--- config.mk ---
export PLATFORM = ihp-sg13g2
export DESIGN_NAME = imm_decode_stage_flat
export DESIGN_NICKNAME = d
export VERILOG_FILES = /design/src/rtl/imm_decode_stage_if.sv /design/src/rtl/imm_decode_stage.sv /design/src/flat_wrapper.sv
export SDC_FILE = /design/constraint.sdc
export NUM_CORES = 1
export LEC_CHECK = 0
export ABC_AREA = 1
export BUFFER_PORTS_ARGS = -buffer_cell sg13g2_buf_2
export CAP_MARGIN = 0
export CORE_MARGIN = 22
export CORE_UTILIZATION = 60
export CTS_CLUSTER_DIAMETER = 80
export DETAILED_ROUTE_END_ITERATION = 7
export GPL_TIMING_DRIVEN = 1
export PLACE_DENSITY = 0.84
export SLEW_MARGIN = 0
export SYNTH_ARGS = -nofsm -noshare
export SYNTH_HDL_FRONTEND = slang
export SYNTH_SLANG_ARGS = --single-unit
--- constraint.sdc ---
create_clock -name clk -period 8.38 [get_ports clk]
set_input_delay 0.419 -clock clk [delete_from_list [all_inputs] [get_ports clk]]
set_output_delay 0.419 -clock clk [all_outputs]
set_load 0.05 [all_outputs]
--- src/rtl/imm_decode_stage_if.sv ---
// Handshake bundle for imm_decode_stage: upstream instruction offer, downstream decoded entry, flush.
// master = side driving instructions and consuming results; slave = the decode stage itself.
interface imm_decode_stage_if #(
    parameter int XLEN  = 32,
    parameter int TAG_W = 32
);
    logic             flush;
    logic             in_valid;
    logic             in_ready;
    logic [31:0]      in_ins;
    logic [TAG_W-1:0] in_tag;
    logic             out_valid;
    logic             out_ready;
    logic [XLEN-1:0]  out_imm;
    logic [2:0]       out_imm_type;
    logic             out_illegal;
    logic [TAG_W-1:0] out_tag;

    modport master (
        output flush, in_valid, in_ins, in_tag, out_ready,
        input  in_ready, out_valid, out_imm, out_imm_type, out_illegal, out_tag
    );

    modport slave (
        input  flush, in_valid, in_ins, in_tag, out_ready,
        output in_ready, out_valid, out_imm, out_imm_type, out_illegal, out_tag
    );
endinterface

--- src/rtl/imm_decode_stage.sv ---
// Registered immediate-decode stage: classify opcode, build XLEN immediate, buffer in a 2-entry FIFO.
// Optional CSR zimm decode enabled by defining IMM_ZICSR_EN.
module imm_decode_stage #(
    parameter int XLEN  = 32,
    parameter int TAG_W = 32
) (
    input logic              clk,
    input logic              rst,
    imm_decode_stage_if.slave bus
);
    localparam logic [2:0] TYPE_NONE = 3'd0;
    localparam logic [2:0] TYPE_I    = 3'd1;
    localparam logic [2:0] TYPE_S    = 3'd2;
    localparam logic [2:0] TYPE_B    = 3'd3;
    localparam logic [2:0] TYPE_U    = 3'd4;
    localparam logic [2:0] TYPE_J    = 3'd5;
    localparam logic [2:0] TYPE_Z    = 3'd6;

`ifdef IMM_ZICSR_EN
    localparam bit ZICSR_EN = 1'b1;
`else
    localparam bit ZICSR_EN = 1'b0;
`endif

    typedef struct packed {
        logic [XLEN-1:0]  imm;
        logic [2:0]       imm_type;
        logic             illegal;
        logic [TAG_W-1:0] tag;
    } entry_t;

    logic [31:0] ins;
    entry_t      entry_d;
    entry_t      mem_q [2];
    entry_t      head;
    logic [1:0]  count_q, count_d;
    logic        rd_ptr_q, rd_ptr_d;
    logic        wr_ptr_q, wr_ptr_d;
    logic        push, pop, wr_en;

    assign ins = bus.in_ins;

    // Decode happens before the buffer so the output side is a pure register read.
    always_comb begin
        entry_d     = '0;
        entry_d.tag = bus.in_tag;
        if (ins[1:0] != 2'b11) begin
            entry_d.illegal = 1'b1;
        end else begin
            unique case (ins[6:2])
                5'b00000, 5'b00100, 5'b11001: begin
                    entry_d.imm_type = TYPE_I;
                    entry_d.imm      = {{(XLEN-11){ins[31]}}, ins[30:20]};
                end
                5'b01000: begin
                    entry_d.imm_type = TYPE_S;
                    entry_d.imm      = {{(XLEN-11){ins[31]}}, ins[30:25], ins[11:7]};
                end
                5'b11000: begin
                    entry_d.imm_type = TYPE_B;
                    entry_d.imm      = {{(XLEN-12){ins[31]}}, ins[7], ins[30:25], ins[11:8], 1'b0};
                end
                5'b00101, 5'b01101: begin
                    entry_d.imm_type = TYPE_U;
                    entry_d.imm      = {{(XLEN-31){ins[31]}}, ins[30:12], 12'b0};
                end
                5'b11011: begin
                    entry_d.imm_type = TYPE_J;
                    entry_d.imm      = {{(XLEN-20){ins[31]}}, ins[19:12], ins[20], ins[30:21], 1'b0};
                end
                5'b11100: begin
                    if (ZICSR_EN && ins[14]) begin
                        entry_d.imm_type = TYPE_Z;
                        entry_d.imm      = {{(XLEN-5){1'b0}}, ins[19:15]};
                    end
                end
                default: entry_d.imm_type = TYPE_NONE;
            endcase
        end
    end

    // in_ready depends only on registered count, so out_ready never reaches it combinationally.
    assign bus.in_ready  = (count_q != 2'd2);
    assign bus.out_valid = (count_q != 2'd0);
    assign push  = bus.in_valid & bus.in_ready;
    assign pop   = bus.out_valid & bus.out_ready;
    assign wr_en = push & ~bus.flush;

    always_comb begin
        count_d  = count_q;
        rd_ptr_d = rd_ptr_q;
        wr_ptr_d = wr_ptr_q;
        if (bus.flush) begin
            count_d  = 2'd0;
            rd_ptr_d = 1'b0;
            wr_ptr_d = 1'b0;
        end else begin
            if (push) wr_ptr_d = ~wr_ptr_q;
            if (pop)  rd_ptr_d = ~rd_ptr_q;
            count_d = count_q + 2'(push) - 2'(pop);
        end
    end

    always_ff @(posedge clk or posedge rst) begin
        if (rst) begin
            count_q  <= 2'd0;
            rd_ptr_q <= 1'b0;
            wr_ptr_q <= 1'b0;
            // NOTE: the buffer is reset because its head is driven straight onto the outputs, which must read 0 in reset.
            mem_q[0] <= '0;
            mem_q[1] <= '0;
        end else begin
            count_q  <= count_d;
            rd_ptr_q <= rd_ptr_d;
            wr_ptr_q <= wr_ptr_d;
            if (wr_en) mem_q[wr_ptr_q] <= entry_d;
        end
    end

    assign head             = mem_q[rd_ptr_q];
    assign bus.out_imm      = head.imm;
    assign bus.out_imm_type = head.imm_type;
    assign bus.out_illegal  = head.illegal;
    assign bus.out_tag      = head.tag;
endmodule

--- src/flat_wrapper.sv ---
// flat-port wrapper written by rule: the top's interface ports become plain ports
module imm_decode_stage_flat 
#(
    parameter int XLEN  = 32,
    parameter int TAG_W = 32
)
  (clk, rst, bus_flush, bus_in_valid, bus_in_ins, bus_in_tag, bus_out_ready, bus_in_ready, bus_out_valid, bus_out_imm, bus_out_imm_type, bus_out_illegal, bus_out_tag);
  imm_decode_stage_if #(.XLEN(XLEN), .TAG_W(TAG_W)) bus_i ();
  input logic clk;
  input logic rst;
  input wire logic [$bits(bus_i.flush)-1:0] bus_flush;
  input wire logic [$bits(bus_i.in_valid)-1:0] bus_in_valid;
  input wire logic [$bits(bus_i.in_ins)-1:0] bus_in_ins;
  input wire logic [$bits(bus_i.in_tag)-1:0] bus_in_tag;
  input wire logic [$bits(bus_i.out_ready)-1:0] bus_out_ready;
  output wire logic [$bits(bus_i.in_ready)-1:0] bus_in_ready;
  output wire logic [$bits(bus_i.out_valid)-1:0] bus_out_valid;
  output wire logic [$bits(bus_i.out_imm)-1:0] bus_out_imm;
  output wire logic [$bits(bus_i.out_imm_type)-1:0] bus_out_imm_type;
  output wire logic [$bits(bus_i.out_illegal)-1:0] bus_out_illegal;
  output wire logic [$bits(bus_i.out_tag)-1:0] bus_out_tag;
  assign bus_i.flush = bus_flush;
  assign bus_i.in_valid = bus_in_valid;
  assign bus_i.in_ins = bus_in_ins;
  assign bus_i.in_tag = bus_in_tag;
  assign bus_i.out_ready = bus_out_ready;
  assign bus_in_ready = bus_i.in_ready;
  assign bus_out_valid = bus_i.out_valid;
  assign bus_out_imm = bus_i.out_imm;
  assign bus_out_imm_type = bus_i.out_imm_type;
  assign bus_out_illegal = bus_i.out_illegal;
  assign bus_out_tag = bus_i.out_tag;
  imm_decode_stage #(.XLEN(XLEN), .TAG_W(TAG_W)) u_core (.clk(clk), .rst(rst), .bus(bus_i));
endmodule
## Word level (Yosys, flattened, before mapping)

Cells that the tools add are included.

| cells by class | value |
|---|---|
| $add $sub $neg | 2 |
| magnitude comparators | 3 |
| equal/unequal tests | 9 |
| mux-type cells | 15 |
| bitwise gates (word level) | 8 |
| reduce and logical (&&, ||, !) cells | 7 |

Operators with widths:

| kind | count |
|---|---|
| $mux W68 | 4 |
| $pmux W32 S5 | 1 |
| $bwmux W136 | 1 |
| $demux W68 S1 | 1 |
| $mux W35 | 1 |
| $eq A5 B5 Y1 const B | 3 |
| $pmux W3 S5 | 1 |
| $eq A5 B3 Y1 const B | 2 |
| $eq A5 B4 Y1 const B | 2 |
| $reduce_bool A2 Y1 | 3 |
| $logic_not A5 Y1 | 1 |
| $mux W1 | 5 |
| $ge A2 B2 Y1 const B | 2 |
| $ne A2 B2 Y1 const B | 2 |
| $not A1 Y2 | 2 |
| $and A1 B1 Y1 | 3 |
| $not A1 Y1 | 3 |
| $reduce_or A3 Y1 | 1 |
| $add A2 B1 Y2 | 1 |
| $lt A2 B1 Y1 const B | 1 |
| $mux W2 | 1 |
| $reduce_or A2 Y1 | 1 |
| $sub A2 B1 Y2 | 1 |
| $logic_and A1 B1 Y1 | 1 |

| storage, ports and cells | value |
|---|---|
| register bits after elaboration | 140 |
| output and inout port bits | 70 |
| logic and storage cells | 55 |

## Longest topological paths before layout

| logic depth | value |
|---|---|
| word-level depth | 6 |
| depth in mapped cells | 10 |
| depth with buffers taken out | 10 |

## Worst setup path after synthesis

Ideal clock, no wire load.

| timing | value |
|---|---|
| path type | reg2out |
| start point | register u_core.rd_ptr_q |
| end point | output bus_out_illegal |
| arrival | 912 ps |
| path slack | 7049 ps |
| cell stages (with the launch flop) | 5 |
| buffers on the path | 3 |
| cell sequence | dfrbpq_1 > buf_1 > buf_2 > buf_1 > o21ai_1 |

| between the ends | value |
|---|---|
| word-level cells in the longest chain between the ends | 4 |

Ends and longest elaborated chain:

| element | line | source |
|---|---|---|
| from (decl) | imm_decode_stage.sv:37 | `logic rd_ptr_q, rd_ptr_d;` |
| from (signal assigned) | imm_decode_stage.sv:114 | `rd_ptr_q <= rd_ptr_d;` |
| $not A1 Y2 (implied by the code) | imm_decode_stage.sv:120 | `assign head = mem_q[rd_ptr_q];` |
| $mux W68 (implied by the code) (3 in series) | imm_decode_stage.sv:120 |  |
| to (decl) | flat_wrapper.sv:20 | `output wire logic [$bits(bus_i.out_illegal)-1:0] bus_out_illegal;` |

Every way passes these cells. The select of a mux whose other input is x is not followed.

## Worst setup path after layout

| timing | value |
|---|---|
| start point | register u_core.rd_ptr_q |
| end point | output bus_out_tag[13] |

| between the ends | value |
|---|---|
| word-level cells in the longest chain between the ends | 4 |

Ends and longest elaborated chain:

| element | line | source |
|---|---|---|
| $not A1 Y2 (implied by the code) | imm_decode_stage.sv:120 |  |
| $mux W68 (implied by the code) (3 in series) | imm_decode_stage.sv:120 |  |
| to (decl) | flat_wrapper.sv:21 | `output wire logic [$bits(bus_i.out_tag)-1:0] bus_out_tag;` |

Every way passes these cells. The select of a mux whose other input is x is not followed.

==> qor.yml <==
status: "finished with violations"
violations: "fanout limit"
slew_headroom_pct: 84.2
core_sq_um: 20100
synth_area_sq_um: 12500
io_pins: 139
drv_fanout: 1
r2r-start: "u_core.count_q[0]$_DFF_PP0_"
arrival_ns: 1.81
cts.clk_slew.worst_paths_ns: 0.02
numCtsBuffers: 49
intPower_mw: 1.71
switching_share_pct: 20.9
end_kind: "primary output"
rrSetupSlack_ns: 6.59
synthCells: 739
gp_congestion: 0.579
avgViaCountPerCell: 5.92
crit_start: "u_core.rd_ptr_q$_DFFE_PP0P_"
n_antenna_cell: 0
cts_resized: 0
final-setup-viol-count: 0
dr.pass1.iters: 4
slew_violations: 0
die_y_microns: 188
maxCapViolCount: 0
grt_usage_pct: 9.91
drt-wirelength-per-cell_microns: 26.7
synth_seq_cells: 140
r2r_cells: 11
p_switching_uw: 452
synthDistinctLibCells: 25
yosysSeqAreaShare_pct: 54.9
htree_levels: 5
cts_tree: "built"
timing.fmax_ghz: 0.449
fin_setup_tns_ns: 0
grt_overflow: 0
die_w_microns: 188
rsz0062_at_grt: "false"
total_power_mw: 2.16
first_iter_violations: 315
cts_setup_buffers: 0
yosysWarnings: 1
crit_path_end: "bus_out_tag[13]"
syn_avg_cell_area_sq_um: 16.9
regToRegEndpoint: "u_core.mem_q[69]$_DFFE_PP0P_"
fillers: 810
cts_num_sinks: 140
skew_ns: 0.00838
critPathMaxFanout: 7
num_rows: 37
grt_first_pass_wirelength_microns: 41100
n_tap_cell: 0
crit_required_ns: 7.96
nets: 1032
initial_utilization_pct: 62.0
cts_hold_buffers: 0
hp-class: "in2reg"
drtAntennaViolNets: 0
clock-root-buffer: "buf_8"
die_area_sq_um: 35400
clock_path_buffers: 3
io_buffers: 138
wl_microns: 26000
antenna_found_initial: 0
worst_slew_pin_slew_ns: 0.396
ir_worst_vdd_uv: 5350
grt_max_degree: 17
path_class: "reg2out"
seq_power_share_pct: 49.7
power_density_nw_per_um2: 141
design_area_sq_um: 15400
drc: 0
grt_pass1_vias: 6136
fin_util_pct: 76.4
worstSetupStartpointType: "flip-flop"
drive_gt1_share_pct: 25.0
hold_viol: 0
vias: 5759
power_leakage_nw: 425
area_growth_pct: 23.2
post_dp_cell_area_sq_um: 13800
clkPwrFrac_pct: 37.3
dp_hpwl_microns: 19900
period_share_pct: 26.6
combPwrFrac_pct: 12.9
fin_crit_ns: 2.23
synth_nets: 808
clk_latency_ns: 0.37
[cell usage in the layout (no fill, tap or decap), types with 22 or more instances in the layout]
| cell | netlist | layout |
|---|---|---|
| nand2_1 | 221 | 221 |
| dfrbpq_1 | 140 | 140 |
| buf_2 | 19 | 138 |
| buf_1 | 13 | 80 |
| o21ai_1 | 71 | 71 |
| mux2_1 | 66 | 66 |
| inv_1 | 48 | 60 |
| nand2_2 | 43 | 43 |
| nand3_1 | 37 | 37 |
| buf_8 | 5 | 33 |
| nor2_1 | 22 | 22 |
[routing by layer]
metal	up-vias	GRT usage (%)	routed length (microns)
Metal1	2955	-	-
Metal2	2710	25.6	14100
Metal3	94	15.1	11300
Metal4	0	0.100	555
Metal5	-	0	0
[flip-flops by register name, summed over array words and instances (netlist names)]
name             flops
u_core.mem_q       136
u_core.count_q       2
u_core.rd_ptr_q      1
u_core.wr_ptr_q      1
[worst max-delay path: stages, from the launching register on]
cell	delay, ns
dfrbpq_1	0.24
buf_1	0.17
buf_1	0.17
buf_1	0.19
buf_1	0.16
buf_1	0.19
nand2_1	0.10
o21ai_1	0.06
buf_2	0.17
[cells by family after synthesis]
| family | share of synthesized area, % |
|---|---|
| AOI/OAI and AO/OA | 6.70 |
| buffers and inverters | 6.54 |
| DFF | 54.9 |
| muxes | 9.59 |
| and+or+nand+nor | 22.2 |
[per-stage QoR]
step | hold WS [ns] | std cells | setup WS [ns]
floorplan | 0.267 | 739 | 5.36
global placement | 0.279 | 912 | 6.46
detailed placement | 0.284 | 912 | 6.37
CTS | 0.200 | 973 | 6.15
global route | 0.195 | 973 | 6.01
finish | 0.219 | 973 | 6.15
[area by class of cell]
| cell class | count | area, sq um | share of cell area [%] |
|---|---|---|---|
| clock buffers | 49 | 1500 | 9.78 |
| clock inverters | 12 | 65.3 | 0.425 |
| inverters | 54 | 316 | 2.05 |
| multi-input cells | 500 | 4810 | 31.3 |
| flip-flops and latches | 140 | 6860 | 44.6 |
| repair buffers | 218 | 1830 | 11.9 |
[power groups by stage]
stage | Combinational [mW] | Clock [mW] | Sequential, mW
after floorplan | 0.204 | 0 | 1.08
after global placement | 0.269 | 0 | 1.08
after detailed placement | 0.276 | 0 | 1.08
after CTS | 0.281 | 0.811 | 1.08
after global routing | 0.301 | 0.846 | 1.08
final | 0.280 | 0.808 | 1.08
[cell usage after synthesis]
cell type,number,area [sq um]
nand4_1,1,10.9
nor2_2,3,32.7
inv_8,1,18.1
nor3_2,2,32.7
dfrbpq_1,140,6860
and3_1,1,12.7
nand2b_1,1,9.07
nand2_2,43,468
nand2_1,221,1600
buf_4,8,116
nor2_1,22,160
a21oi_1,20,181
o21ai_1,71,644
inv_2,5,36.3
nand3_1,37,336
mux2_1,66,1200
nor2b_2,2,25.4
buf_2,19,172
buf_1,13,94.3
nor2b_1,5,45.4
buf_8,5,118
inv_1,48,261
nor4_1,1,10.9
a22oi_1,1,10.8
nor3_1,3,27.2
[worst min path at each step]
stage,from,endpoint,slack [ns],cells after the start
global placement,u_core.mem_q[103]$_DFFE_PP0P_,u_core.mem_q[103]$_DFFE_PP0P_,0.28,2
global route,bus_flush,u_core.count_q[0]$_DFF_PP0_,0.20,2
CTS,bus_flush,u_core.count_q[0]$_DFF_PP0_,0.20,2
finish,bus_flush,u_core.count_q[0]$_DFF_PP0_,0.22,2
floorplan,u_core.mem_q[32]$_DFFE_PP0P_,u_core.mem_q[32]$_DFFE_PP0P_,0.27,2
detailed placement,u_core.mem_q[104]$_DFFE_PP0P_,u_core.mem_q[104]$_DFFE_PP0P_,0.28,2
Power figures use the tool's default switching activity.
